--- src/rtl/spidergon_pkg.sv ---
// Shared spidergon definitions: flit type codes, node port indices, width helper.
package spidergon_pkg;

   localparam logic [1:0] HEAD_FLIT = 2'b01;
   localparam logic [1:0] HEADER    = 2'b11;
   localparam logic [1:0] BODY_FLIT = 2'b10;
   localparam logic [1:0] TAIL_FLIT = 2'b00;

   localparam int PORT_CW     = 0;
   localparam int PORT_ACW    = 1;
   localparam int PORT_ACROSS = 2;
   localparam int PORT_LOCAL  = 3;

   localparam int HEAD_TAIL = 2;

   // Index width that never collapses to zero bits.
   function automatic int clog2_min1(input int n);
      return (n > 1) ? $clog2(n) : 1;
   endfunction

endpackage

--- src/rtl/rr_arbiter.sv ---
// N-way round-robin arbiter: combinational one-hot pick starting at the pointer,
// pointer registered and moved past the winner only when i_advance is set.
module rr_arbiter
   import spidergon_pkg::*;
#(
   parameter  int N  = 8,
   localparam int IW = clog2_min1(N)
) (
   input  logic          clk,
   input  logic          reset,
   input  logic [N-1:0]  i_req,
   input  logic          i_advance,
   output logic [N-1:0]  o_gnt,
   output logic [IW-1:0] o_idx,
   output logic          o_any
);

   logic [IW-1:0] r_ptr;
   logic [IW-1:0] w_cand;

   // Scan downward so the candidate closest to the pointer is the last one kept.
   always_comb begin
      o_any  = 1'b0;
      o_idx  = '0;
      o_gnt  = '0;
      w_cand = '0;
      for (int k = N - 1; k >= 0; k--) begin
         w_cand = IW'((int'(r_ptr) + k) % N);
         if (i_req[w_cand]) begin
            o_any = 1'b1;
            o_idx = w_cand;
         end
      end
      if (o_any) o_gnt[o_idx] = 1'b1;
   end

   always_ff @(posedge clk) begin
      if (reset) begin
         r_ptr <= '0;
      end else if (i_advance && o_any) begin
         r_ptr <= (o_idx == IW'(N - 1)) ? '0 : o_idx + 1'b1;
      end
   end

endmodule

--- src/rtl/spidergon_vc_allocator.sv ---
// Output-VC allocator for one router output port; one registered grant per cycle.
// VC_ALLOC_RELEASE_BYPASS_EN lets a VC released this cycle be re-granted in the same decision.
module spidergon_vc_allocator
   import spidergon_pkg::*;
#(
   parameter  int NUM_OF_INPUT_PORTS      = 4,
   parameter  int NUM_OF_VIRTUAL_CHANNELS = 2,
   localparam int NUM_REQ = NUM_OF_INPUT_PORTS * NUM_OF_VIRTUAL_CHANNELS,
   localparam int VC_W    = clog2_min1(NUM_OF_VIRTUAL_CHANNELS),
   localparam int OWN_W   = clog2_min1(NUM_REQ)
) (
   input  logic                                       clk,
   input  logic                                       reset,
   input  logic [NUM_REQ-1:0]                         req,
   output logic                                       gnt_valid,
   output logic [NUM_REQ-1:0]                         gnt,
   output logic [VC_W-1:0]                            gnt_vc,
   input  logic                                       release_valid,
   input  logic [VC_W-1:0]                            release_vc,
   output logic [NUM_OF_VIRTUAL_CHANNELS-1:0]         vc_busy,
   output logic [NUM_OF_VIRTUAL_CHANNELS*OWN_W-1:0]   vc_owner,
   output logic                                       release_err
);

   localparam int              NVC   = NUM_OF_VIRTUAL_CHANNELS;
   localparam logic [VC_W:0]   NVC_L = (VC_W + 1)'(NVC);

   logic [NVC-1:0]     r_vc_busy;
   logic [OWN_W-1:0]   r_vc_owner [NVC];
   logic               r_gnt_valid;
   logic [NUM_REQ-1:0] r_gnt;
   logic [VC_W-1:0]    r_gnt_vc;
   logic               r_release_err;

   logic               w_rel_in_range;
   logic               w_rel_hit;
   logic [NVC-1:0]     w_busy_view;
   logic [NUM_REQ-1:0] w_owned;
   logic [NUM_REQ-1:0] w_eligible;
   logic [NUM_REQ-1:0] w_arb_gnt;
   logic [OWN_W-1:0]   w_winner;
   logic               w_arb_any;
   logic               w_free_any;
   logic [VC_W-1:0]    w_free_vc;
   logic               w_grant;

   // A release only counts when it names an existing VC that is actually reserved.
   assign w_rel_in_range = {1'b0, release_vc} < NVC_L;
   assign w_rel_hit      = release_valid && w_rel_in_range && r_vc_busy[release_vc];

   always_comb begin
      w_busy_view = r_vc_busy;
`ifdef VC_ALLOC_RELEASE_BYPASS_EN
      if (w_rel_hit) w_busy_view[release_vc] = 1'b0;
`endif
   end

   // Requesters that already own a VC are masked so each (port, vc) has one packet in flight.
   always_comb begin
      w_owned = '0;
      for (int v = 0; v < NVC; v++) begin
         if (w_busy_view[v]) w_owned[r_vc_owner[v]] = 1'b1;
      end
   end

   assign w_eligible = req & ~w_owned;

   always_comb begin
      w_free_any = 1'b0;
      w_free_vc  = '0;
      for (int v = NVC - 1; v >= 0; v--) begin
         if (!w_busy_view[v]) begin
            w_free_any = 1'b1;
            w_free_vc  = VC_W'(v);
         end
      end
   end

   assign w_grant = w_arb_any && w_free_any;

   rr_arbiter #(.N(NUM_REQ)) u_arb (
      .clk       (clk),
      .reset     (reset),
      .i_req     (w_eligible),
      .i_advance (w_grant),
      .o_gnt     (w_arb_gnt),
      .o_idx     (w_winner),
      .o_any     (w_arb_any)
   );

   // Release is applied before the grant so a bypassed VC can be reclaimed on the same edge.
   always_ff @(posedge clk) begin
      if (reset) begin
         r_vc_busy     <= '0;
         r_gnt_valid   <= 1'b0;
         r_gnt         <= '0;
         r_gnt_vc      <= '0;
         r_release_err <= 1'b0;
         for (int v = 0; v < NVC; v++) r_vc_owner[v] <= '0;
      end else begin
         r_gnt_valid <= w_grant;
         r_gnt       <= w_grant ? w_arb_gnt : '0;
         r_gnt_vc    <= w_grant ? w_free_vc : '0;
         if (release_valid && !w_rel_hit) r_release_err <= 1'b1;
         if (w_rel_hit) r_vc_busy[release_vc] <= 1'b0;
         if (w_grant) begin
            r_vc_busy[w_free_vc]  <= 1'b1;
            r_vc_owner[w_free_vc] <= w_winner;
         end
      end
   end

   assign gnt_valid   = r_gnt_valid;
   assign gnt         = r_gnt;
   assign gnt_vc      = r_gnt_vc;
   assign vc_busy     = r_vc_busy;
   assign release_err = r_release_err;

   for (genvar g = 0; g < NVC; g++) begin : g_owner
      assign vc_owner[g*OWN_W +: OWN_W] = r_vc_owner[g];
   end

endmodule

--- config.mk ---
export PLATFORM = asap7
export DESIGN_NAME = spidergon_vc_allocator
export DESIGN_NICKNAME = d
export VERILOG_FILES = /design/src/rtl/spidergon_pkg.sv /design/src/rtl/rr_arbiter.sv /design/src/rtl/spidergon_vc_allocator.sv
export SDC_FILE = /design/constraint.sdc
export NUM_CORES = 1
export LEC_CHECK = 0
export ABC_AREA = 1
export BUFFER_PORTS_ARGS = -buffer_cell BUFx2_ASAP7_75t_R
export CELL_PAD_IN_SITES_DETAIL_PLACEMENT = 1
export CELL_PAD_IN_SITES_GLOBAL_PLACEMENT = 2
export CORE_ASPECT_RATIO = 0.75
export CORE_MARGIN = 3
export CORE_UTILIZATION = 33
export CORNER = WC
export CTS_CLUSTER_SIZE = 12
export DETAILED_ROUTE_END_ITERATION = 10
export PLACE_DENSITY = 0.89
export SLEW_MARGIN = 40
export SYNTH_ARGS = -nofsm -noshare
export SYNTH_HDL_FRONTEND = slang
export SYNTH_HIERARCHICAL = 1
export SYNTH_MINIMUM_KEEP_SIZE = 0
export SYNTH_SLANG_ARGS = --single-unit
export TNS_END_PERCENT = 50
--- constraint.sdc ---
# times in ps, capacitances in fF
create_clock -name clk -period 700 [get_ports clk]
set_clock_uncertainty 15 [all_clocks]
set_input_delay 0 -clock clk [delete_from_list [all_inputs] [get_ports clk]]
set_output_delay 0 -clock clk [all_outputs]
set_load 1 [all_outputs]
After elaboration in Yosys (flattened, before gate mapping)
Memories as Yosys holds them, arrays and structs flattened.
Cells that the tools add are included.
{ "totals": {"regBits": 16, "ram_bits": 6, "inputBits": 12, "n_memories": 1} }
{ "memory_table": {"columns": ["memory", "words", "word_bits", "rd", "rd_clocked_by_memory_dff", "wr", "line", "source"], "rows": [
  ["r_vc_owner", 2, 3, 2, 0, 2, "spidergon_vc_allocator.sv:29", "logic [OWN_W-1:0] r_vc_owner [NVC];"]
]} }
{ "op_classes": {"addsub": 8, "n_lt_le_gt_ge": 18, "eq_ne": 1, "muxes": 61, "bitwise_logic": 8, "reduce_logical": 13} }
{ "op_table": {"columns": ["op", "n"], "rows": [
  ["less-than comparator 3 x 4 -> 1 bit, second input constant", 11],
  ["2-to-1 mux 1 bit", 33],
  ["2-to-1 mux 3 bit", 10],
  ["binary-select mux 1 bit (select 3 bit)", 8],
  ["2-to-1 mux 8 bit", 2],
  ["adder 3 bit, second input constant", 4],
  ["demux 1 bit (select 3 bit)", 3],
  [">= comparator 3 x 1 -> 1 bit, second input constant", 3],
  ["logical AND 1 bit", 9],
  ["bitwise AND 8 bit", 1],
  ["inverter 8 bit", 1],
  ["OR 8 bit", 1],
  ["adder 3 x 1 -> 3 bit, second input constant", 2],
  ["adder 3 x 2 -> 3 bit, second input constant", 2],
  ["2-to-1 mux 2 bit", 3],
  ["OR reduction 3 bit", 2],
  ["less-than comparator 1 x 2 -> 1 bit, second input constant", 2],
  ["equality test 3 bit, second input constant", 1],
  ["bitwise AND 2 bit", 1],
  ["demux 1 bit (select 1 bit)", 2],
  [">= comparator 1 bit, second input constant", 2],
  ["inverter 1 bit", 2],
  ["inverter 2 bit", 1],
  ["OR 2 bit", 1],
  ["2 further kinds", 2]
]} }

Depth between registers and ports, before layout
Gate-level depths: netlist of the first run.
An unclocked memory read counts as a cell.
{ "depth": {"ltp_word": 26, "depth_mapped": 20, "ltp_nobuf": 19} }

By module
Netlist of the first run, hierarchy kept.
{ "by_module_without_submodules": {"columns": ["module", "n_inst", "cells_each", "area_each_um2"], "rows": [
  ["rr_arbiter", 1, 171, 17.088],
  ["spidergon_vc_allocator", 1, 120, 15.659]
]} }

Worst setup path after synthesis of the first run
OpenSTA, ideal clock, no wires.
{ "synth_timing": {"path_type": "flip-flop to flip-flop", "start": "reg r_vc_busy[0] (netlist: vc_busy[0])", "end": "reg u_arb.r_ptr[1]", "setup_time_ps": 30.0, "t_arrival_ps": 642.1, "required_time_ps": 655.0, "slack_ps": 13.0, "stages_incl_launch_ff": 18, "period_less_slack_ps": 687.0, "cell_sequence": "DFFHQNx1 > BUFx12f > NOR2x1 > AND3x1 > NOR3x1 > AND2x2 > NOR2x1 > NOR2x1 > OAI21x1 > NAND2x2 > INVx1 > AND4x1 > NAND2x1 > INVx1 > AOI21x1 > NAND2x1 > AOI21x1 > AOI21x1"} }
{ "synth_between": {"elab_chain_cells": 17, "elab_cells_between_ends": 43} }
{ "synth_rtl": {"columns": ["item", "line", "source"], "rows": [
  ["from (decl)", "spidergon_vc_allocator.sv:28", "logic [NVC-1:0] r_vc_busy;"],
  ["from (signal assigned)", "spidergon_vc_allocator.sv:94", "r_vc_busy <= '0;"],
  ["from (signal, indexed assignment)", "spidergon_vc_allocator.sv:105", "if (w_rel_hit) r_vc_busy[release_vc] <= 1'b0;"],
  ["from (signal, indexed assignment)", "spidergon_vc_allocator.sv:107", "r_vc_busy[w_free_vc] <= 1'b1;"],
  ["2-to-1 mux 8 bit *", "spidergon_vc_allocator.sv:62", "if (w_busy_view[v]) w_owned[r_vc_owner[v]] = 1'b1;"],
  ["OR 8 bit (no source line)", null, null],
  ["2-to-1 mux 8 bit *", "spidergon_vc_allocator.sv:62", null],
  ["inverter 8 bit *", "spidergon_vc_allocator.sv:66", "assign w_eligible = req & ~w_owned;"],
  ["bitwise AND 8 bit *", "spidergon_vc_allocator.sv:66", null],
  ["named net w_eligible[5]", "spidergon_vc_allocator.sv:39", "logic [NUM_REQ-1:0] w_eligible;"],
  ["binary-select mux 1 bit (select 3 bit)", "rr_arbiter.sv:29", "if (i_req[w_cand]) begin"],
  ["2-to-1 mux 1 bit (not written as such)", "rr_arbiter.sv:29", null],
  ["2-to-1 mux 1 bit (7 in a row)", "rr_arbiter.sv:29", null],
  ["2-to-1 mux 1 bit *", "rr_arbiter.sv:29", null],
  ["named net w_arb_any", "spidergon_vc_allocator.sv:42", "logic w_arb_any;"],
  ["logical AND 1 bit *", "spidergon_vc_allocator.sv:79", "assign w_grant = w_arb_any && w_free_any;"],
  ["named net w_grant", "spidergon_vc_allocator.sv:45", "logic w_grant;"],
  ["logical AND 1 bit *", "rr_arbiter.sv:40", "end else if (i_advance && o_any) begin"],
  ["to (signal assigned)", "rr_arbiter.sv:41", "r_ptr <= (o_idx == IW'(N - 1)) ? '0 : o_idx + 1'b1;"],
  ["to (decl)", "rr_arbiter.sv:18", "logic [IW-1:0] r_ptr;"]
]} }
Mark *: on every way through the listed nets, which the timed path passes. The rest lies on a longest branch. The select of a mux whose other input is x is not followed.
A chain may end at the register's enable or synchronous reset.

Worst setup path after layout of the first run
{ "layout_timing": {"start": "reg r_vc_busy[0] (netlist: vc_busy[0])", "end": "reg r_gnt[0] (netlist: gnt[0])"} }
{ "layout_between": {"elab_chain_cells": 19, "elab_cells_between_ends": 47} }
{ "layout_rtl": {"columns": ["item", "line", "source"], "rows": [
  ["2-to-1 mux 8 bit *", "spidergon_vc_allocator.sv:62", null],
  ["OR 8 bit (no source line)", null, null],
  ["2-to-1 mux 8 bit *", "spidergon_vc_allocator.sv:62", null],
  ["inverter 8 bit *", "spidergon_vc_allocator.sv:66", null],
  ["bitwise AND 8 bit *", "spidergon_vc_allocator.sv:66", null],
  ["named net w_eligible[6]", "spidergon_vc_allocator.sv:39", null],
  ["binary-select mux 1 bit (select 3 bit)", "rr_arbiter.sv:29", null],
  ["2-to-1 mux 1 bit (not written as such)", "rr_arbiter.sv:29", null],
  ["2-to-1 mux 3 bit (8 in a row)", "rr_arbiter.sv:29", null],
  ["less-than comparator 3 x 4 -> 1 bit (not written as such) / >= comparator 3 x 1 -> 1 bit (equally long branches)", "rr_arbiter.sv:34", "if (o_any) o_gnt[o_idx] = 1'b1;"],
  ["logical AND 1 bit (not written as such)", "rr_arbiter.sv:34", null],
  ["2-to-1 mux 1 bit (not written as such)", "rr_arbiter.sv:34", null],
  ["demux 1 bit (select 3 bit)", "rr_arbiter.sv:34", null],
  ["to (signal assigned)", "spidergon_vc_allocator.sv:102", "r_gnt <= w_grant ? w_arb_gnt : '0;"],
  ["to (decl)", "spidergon_vc_allocator.sv:31", "logic [NUM_REQ-1:0] r_gnt;"]
]} }
Marks and branches as above.

==> results_dict.tcl, run 1 <==
set metrics [dict create \
    status "finished, final reports clean" \
    drt_iter0_markers 43 \
    hpwl_um 670.8 \
    syn2layout_area_growth_pct 22.62 \
    ys_seq_elements 22 \
    die-area_um2 256.0 \
    antenna_cells 0 \
    die_h_um 14.63 \
    dp.cells 392 \
    r2r_end "gnt[0]" \
    clock.fmax_mhz 1465 \
    worstPathMaxFanout 8 \
    finalSetupViolCount 0 \
    min_path_cells 5 \
    overflow 0 \
    setup_tns_ps 0 \
    fin_cells 427 \
    worstSetupPathType "flop to flop" \
    avgSynthCellArea_um2 0.1125 \
    slew_headroom_pct 58.69 \
    port_buffers 30 \
    initial_core_util_pct 34.18 \
    hold_class "input port to flop" \
    ant_nets 0 \
    fin_crit_sh_pct 97.49 \
    route.detailed.drc 0 \
    synth_ff_type "DFFHQNx1" \
    slew_viol_final 0 \
    min-delay-start "release_valid" \
    cts-htree-levels 1 \
    async_reset_ff_share_pct 0 \
    synth_top_area_cell "DFFHQNx1" \
    dp_slack_ps -9.792 \
    cts_root_buffer "BUFx4" \
    grt_max_degree 16 \
    synth_cell_types 32 \
    viasPerCell 6.016 \
    syn_inst 291 \
    fp.dieW_um 17.50 \
    routed_wl_um 800 \
    synth_area_leaders "DFFHQNx1 20%, NAND2x1 11%, AOI21x1 10%" \
    fp.coreArea_um2 95.82 \
    worstSetupStartpoint "vc_busy[0]" \
    setup_ws_ps 17.59 \
    cp.required_ps 745 \
    ctsLongestPathBuffers 2 \
    drive_above_1_share_pct 40.82 \
    arrival_ps 727 \
    synthTopCellsByCount "41 x INVx1, 40 x NAND2x1, 28 x AOI21x1, 28 x NOR2x1, 25 x OAI21x1" \
    worstRegToRegCells 19 \
    hold_viol_final 0 \
    synth_top_area_share_pct 19.59 \
    synth_seq_area_share_pct 19.59 \
    clock_latency_ps 77 \
    dr.pass1.iters 3 \
    vias 2569 \
    wl_per_cell_um 1.874 \
    gp_congestion 0.5564 \
    fin_nets 378 \
    cts_tree "done" \
    grt_pass1_vias 2379 \
    r2r-start "vc_busy[0]" \
    rows 31 \
    clk_pin_slew_ps 37 \
    period_needed_ps 682.4 \
    grt.total_usage_pct 3.719 \
    grt_setup_unrepaired "yes" \
    netlist_area_um2 32.75 \
    critPathCapture "gnt[0]" \
    numCtsBuffers 3 \
    syn-num-nets 303 \
    boundaryPins 31 \
    startpoint_type "flop" \
    tightest_slew_ps 132.2 \
    maxCapViolations 0 \
    end_kind "flop" \
    yosysMostFrequentCell "INVx1" \
    ff2ff_setup_slack_ps 18 \
    ys_warn_count 33 \
    timing.hold.ws_ps 7.267 \
    cts.sinks 22 \
    grt_pass1_wl_um 1234 \
]
[per-stage QoR]
stage	utilization (%)	instance area, µm²
floorplan	-	32.75
global placement	38.51	36.90
detailed placement	38.51	36.90
CTS	39.73	38.07
global route	41.91	40.15
finish	41.91	40.15
[layout make-up]
type                            count  area [µm²]
Timing Repair Buffer               77       6.022
Tap cell                           62       1.808
Multi-Input combinational cell    209       22.73
Clock buffer                        3      0.3062
Inverter                           53       2.799
Fill cell                         645       55.67
Clock inverter                      1     0.07290
Sequential cell                    22       6.415
[state kept, by name (all words and copies together), names as in the netlist]
name and flops:
gnt 8, r_vc_owner 6, u_arb/r_ptr 3, vc_busy 2, gnt_valid 1, gnt_vc 1
release_err 1
[worst max-delay path: stages, from the launching register on]
cell,delay [ps]
DFFHQNx1,96
BUFx6f,41
INVx8,14
NAND2x1,15
OA21x2,32
AND2x2,33
INVx1,16
NOR2x1,22
NOR2x1,35
NOR2x2,24
OAI21x1,26
NAND2x2,39
AND2x2,37
AOI21x1,15
NAND2x1,26
AOI21x1,19
OAI21x1,43
BUFx3,40
AND4x1,45
AND2x2,30
[timing repair]
action / CTS / global route
resized for setup: 5 / 11
cloned: 1 / 0
setup endpoints to repair: 14 / 17
pin swaps: 4 / 24
setup buffers: 0 / 22
endpoints found under the hold margin: 8 / 0
hold buffers: 8 / 0
[cell usage in the layout (no fill, tap or decap), types with 5 or more instances in the layout]
cell      count
AND2x2       22
AND3x1        7
AND4x1        5
AND4x2        7
AO21x1        7
AOI21x1      28
BUFx2        65
BUFx3         8
DFFHQNx1     22
INVx1        38
INVx2        10
NAND2x1      37
NAND2x2       5
NAND3x1       7
NOR2x1       29
NOR3x1        8
OA21x2        5
OAI21x1      25
[worst min path at each step]
stage                  to  slack [ps]
2_1_floorplan  vc_busy[0]         -14
3_5_place_dp   vc_busy[0]          18
4_1_cts        vc_busy[0]           3
5_1_grt        vc_busy[1]          10
3_3_place_gp   vc_busy[0]          17
6_report       vc_busy[0]           7
[per-layer routing]
metal | vias up | routed length [µm] | global-route usage, %
M7 | - | 0 | 0
M6 | 0 | 0 | 0
M3 | 70 | 353 | 6.470
M1 | 1080 | - | -
M5 | 0 | 16 | 0.7905
M4 | 16 | 61 | 1.255
M2 | 1403 | 369 | 9.519
[kinds of logic after synthesis]
group,Yosys count,synth area share (%)
buffers and inverters,61,12.15
xor gates and xnor gates,6,2.939
and+or+nand+nor,136,42.39
DFF,22,19.59
AOI/OAI and AO/OA,66,22.93
Power of run 1 is left out: the tool's default activity adds up to more than one toggle a clock period on the data nets, which glitch-free logic cannot reach.
==> inputs of run 2 (changes only) <==
--- a/config.mk
+++ b/config.mk
@@ -15,7 +15,7 @@
 export CORNER = WC
 export CTS_CLUSTER_SIZE = 12
 export DETAILED_ROUTE_END_ITERATION = 10
-export PLACE_DENSITY = 0.89
+export PLACE_DENSITY_LB_ADDON = 0.1
 export SLEW_MARGIN = 40
 export SYNTH_ARGS = -nofsm -noshare
 export SYNTH_HDL_FRONTEND = slang
==> results_dict.tcl, run 2 (synthesis gave the netlist of run 1 again) <==
set metrics [dict create \
    tightest_slew_ps 131.1 \
    multi_input_area_um2 22.61 \
    worstSetupPathType "flop to flop" \
    critPathCapture "gnt[2]" \
    grt_pass1_vias 2393 \
    seqCellArea_um2 6.430 \
    fp.dieW_um 17.50 \
    r2r-start "vc_busy[1]" \
    r2r_end "gnt[2]" \
    maxCapViolations 0 \
    antenna_cells 0 \
    grt_setup_unrepaired "yes" \
    ant_nets 0 \
    fin_crit_sh_pct 97.98 \
    finalSetupViolCount 0 \
    largest_reg_flops 8 \
    gp_congestion 0.5574 \
    wl_per_cell_um 1.905 \
    dr.pass1.iters 4 \
    fin_nets 374 \
    initial_core_util_pct 34.18 \
    port_buffers 30 \
    routed_wl_um 806 \
    die_h_um 14.63 \
    clock.fmax_mhz 1458 \
    numCtsBuffers 3 \
    min-delay-start "release_valid" \
    grt.total_usage_pct 3.831 \
    drt_iter0_markers 29 \
    overflow 0 \
    cts_tree "done" \
    rows 31 \
    grt_pass1_wl_um 1248 \
    final_cell_mix "61 x BUFx2, 38 x INVx1, 38 x NAND2x1" \
    ff2ff_setup_slack_ps 14 \
    hold_class "input port to flop" \
    worstSetupStartpoint "vc_busy[1]" \
    clk_pin_slew_ps 39 \
    hpwl_um 676.1 \
    startpoint_type "flop" \
    route.detailed.drc 0 \
    ctsLongestPathBuffers 2 \
    drive_above_1_share_pct 40.17 \
    dpl_cell_area_um2 37.11 \
    fp.coreArea_um2 95.82 \
    hold_viol_final 0 \
    end_kind "flop" \
    viasPerCell 5.991 \
    slew_viol_final 0 \
    cts.sinks 22 \
    finalInstanceArea_um2 39.82 \
    boundaryPins 31 \
    utilization_pct 41.56 \
    num-fill-cells 667 \
    period_needed_ps 685.9 \
    mostFrequentLayoutCell "BUFx2" \
    die-area_um2 256.0 \
    dp_slack_ps -18.40 \
    status "finished, final reports clean" \
    arrival_ps 731 \
    slew_headroom_pct 59.02 \
    cts_root_buffer "BUFx4" \
    timing.hold.ws_ps 1.075 \
    worstRegToRegCells 18 \
    worstPathMaxFanout 8 \
    cts-htree-levels 1 \
    setup_ws_ps 14.13 \
    cp.required_ps 746 \
    vias 2534 \
    grt_max_degree 16 \
    clock_latency_ps 78 \
    syn2layout_area_growth_pct 21.59 \
]
-- run 2: repair_timing --
item                                    CTS  global route
hold buffers                              8             0
endpoints found under the hold margin    14             0
pin swaps                                 0            20
resized for setup                         4            11
endpoints found under the setup margin   16            18
setup buffers                             3            11
gates cloned                              0             1
-- run 2: layout make-up --
cell class	instances	area share (%)
clock buffers	3	0.7689
clock inverters	1	0.1831
inverters	53	7.030
multi-input cells	209	56.79
flip-flops and latches	22	16.15
well taps	62	4.540
repair buffers	73	14.54
-- run 2: metrics by stage --
| step | setup TNS [ps] | instances |
|---|---|---|
| finish | 0 | 423 |
| global route | -182.8 | 423 |
| CTS | -0.3123 | 411 |
| detailed placement | -139.6 | 396 |
| global placement | -158.6 | 396 |
| floorplan | 0 | 291 |
-- run 2: how the worst min path moves through the flow --
stage,cells after the start,slack [ps],end
finish,5,1,vc_busy[0]
global route,5,3,vc_busy[0]
CTS,5,0.4,vc_busy[0]
detailed placement,2,18,vc_busy[0]
global placement,2,18,vc_busy[0]
floorplan,1,-14,vc_busy[0]
-- run 2: metal layers --
metal  vias up  global-route usage, %  routed length [µm]  share of wire, %
M7           -                      0                   0                 0
M4          15                  2.664                  87                11
M1        1072                      -                   -                 -
M3          78                  6.293                 331                41
M6           0                      0                   0                 0
M5           0                 0.4585                  11               1.4
M2        1369                  9.340                 376                47
-- run 2: critical path, cell delays in order (launching register included) --
cell,delay (ps)
DFFHQNx2,128
INVx11,21
AND4x2,54
NOR3x1,28
INVx1,21
NOR2x1,23
NOR2x1,30
NOR2x1,32
OAI21x1,37
NAND2x2,29
NAND2x2,26
NAND2x1,16
OAI21x1,21
AOI21x1,19
AOI21x1,56
BUFx6f,45
NAND2x2,17
NOR2x1,16
AND2x2,29
Power of run 2 is left out for the same reason.
==> inputs of run 3 (changes only) <==
--- a/config.mk
+++ b/config.mk
@@ -15,7 +15,7 @@
 export CORNER = WC
 export CTS_CLUSTER_SIZE = 12
 export DETAILED_ROUTE_END_ITERATION = 10
-export PLACE_DENSITY_LB_ADDON = 0.1
+export PLACE_DENSITY_LB_ADDON = 0.2
 export SLEW_MARGIN = 40
 export SYNTH_ARGS = -nofsm -noshare
 export SYNTH_HDL_FRONTEND = slang
==> results_dict.tcl, run 3 (synthesis gave the netlist of run 1 again) <==
set metrics [dict create \
    fin_crit_sh_pct 98.19 \
    maxCapViolations 0 \
    cp_slowest_stage_delay_ps 86 \
    die-area_um2 256.0 \
    die_h_um 14.63 \
    fin_nets 375 \
    r2r_end "gnt[2]" \
    drive_above_1_share_pct 40.33 \
    worstSetupPathType "flop to flop" \
    gp_congestion 0.5622 \
    period_needed_ps 687.3 \
    numCtsBuffers 3 \
    cp.required_ps 745 \
    grt_max_degree 16 \
    route.detailed.drc 0 \
    worstPathMaxFanout 6 \
    clk_pin_slew_ps 38 \
    cts_root_buffer "BUFx4" \
    end_kind "flop" \
    dp_slack_ps -16.58 \
    min-delay-start "release_valid" \
    num-fill-cells 652 \
    grt_pass1_vias 2413 \
    ctsLongestPathBuffers 2 \
    largest_reg_flops 8 \
    initial_core_util_pct 34.18 \
    routed_wl_um 809 \
    port_buffers 30 \
    hold_class "input port to flop" \
    status "finished, final reports clean" \
    drt_iter0_markers 46 \
    slew_headroom_pct 57.69 \
    syn2layout_area_growth_pct 22.31 \
    antenna_cells 0 \
    wl_per_cell_um 1.908 \
    viasPerCell 5.849 \
    clock_latency_ps 77 \
    dp.cells 389 \
    ant_nets 0 \
    boundaryPins 31 \
    slew_viol_final 0 \
    worstPathCellList "BUFx6f > NOR2x1 > AND3x1 > NOR3x1 > INVx1 > NAND2x1 > NAND2x1 > NOR2x1 > OAI21x1 > NAND2x2 > NAND2x1 > NAND2x1 > OAI21x1 > AOI21x1 > AOI21x1 > BUFx6f > NAND2x2 > NOR2x1 > AND2x2" \
    crit_path_frequent_cell "NAND2x1" \
    setup_ws_ps 12.69 \
    grt.total_usage_pct 3.881 \
    fin_cells 424 \
    ff2ff_setup_slack_ps 13 \
    clock.fmax_mhz 1455 \
    tightest_slew_ps 135.4 \
    r2r-start "vc_busy[0]" \
    cts-htree-levels 1 \
    arrival_ps 733 \
    vias 2480 \
    grt_setup_unrepaired "yes" \
    finalSetupViolCount 0 \
    overflow 0 \
    slowest_stage "DFFHQNx1" \
    path_delay_family "simple AND/OR/NAND/NOR gates" \
    worstRegToRegCells 19 \
    min_path_cells 5 \
    setup_tns_ps 0 \
    mostFrequentLayoutCell "BUFx2" \
    cts_tree "done" \
    grt_pass1_wl_um 1263 \
    rows 31 \
    startpoint_type "flop" \
    hold_end "vc_busy[0]" \
    utilization_pct 41.80 \
    hold_viol_final 0 \
    fp.coreArea_um2 95.82 \
    dr.pass1.iters 2 \
    fp.dieW_um 17.50 \
    path_buf_inv 3 \
    hpwl_um 674.3 \
    cts.sinks 22 \
    final_cell_mix "59 x BUFx2, 39 x NAND2x1, 37 x INVx1" \
]
==> run 3: cell count changes in the layout (fill, tap and decap cells not counted), sizes merged <==
cell  before  now
BUF       76   78
NOR2      33   32
==> run 3: how the worst max path moves through the flow <==
stage / startpoint / to / slack (ps) / cells past startpoint
after detailed placement: vc_busy[0] / gnt[5] / -17 / 17
after global placement: vc_busy[0] / gnt[5] / -17 / 17
after global routing: r_vc_owner[0][0] / gnt[6] / -15 / 18
final: vc_busy[0] / gnt[2] / 13 / 19
after CTS: vc_busy[0] / gnt[1] / 0.4 / 18
after floorplan: vc_busy[0] / u_arb/r_ptr[1] / 13 / 17
==> run 3: repair_timing <==
item	in CTS	in global routing
setup buffers	3	20
hold buffers	8	0
pin swaps	0	17
endpoints found under the hold margin	14	0
setup endpoints to repair	16	18
gates cloned	0	0
resized for setup	0	12
==> run 3: final cells by class <==
cell class              instances  area, µm²  share of cell area, %
clock buffers                   3     0.3062                 0.7645
repair buffers                 75      6.167                  15.40
clock inverters                 1    0.07290                 0.1820
multi-input cells             208      22.47                  56.10
inverters                      53      2.814                  7.026
flip-flops and latches         22      6.415                  16.02
well taps                      62      1.808                  4.514
==> run 3: per-stage QoR <==
step	hold slack, ps	area (µm²)
4_1_cts	0.7193	38.00
3_3_place_gp	19.82	36.67
5_1_grt	4.178	40.05
6_report	3.431	40.05
3_5_place_dp	15.98	36.67
2_1_floorplan	-14.19	32.75
==> run 3: tightest hold or removal path, stage by stage <==
cell	delay (ps)
BUFx2	19
BUFx2	23
BUFx2	26
AOI221x1	21
BUFx2	31
==> run 3: per-layer routing <==
layer	global-route usage (%)	wire, µm
M5	0.3636	8
M7	0	0
M6	0	0
M3	6.694	342
M2	9.636	381
M4	2.174	77
Power of run 3 is left out for the same reason.
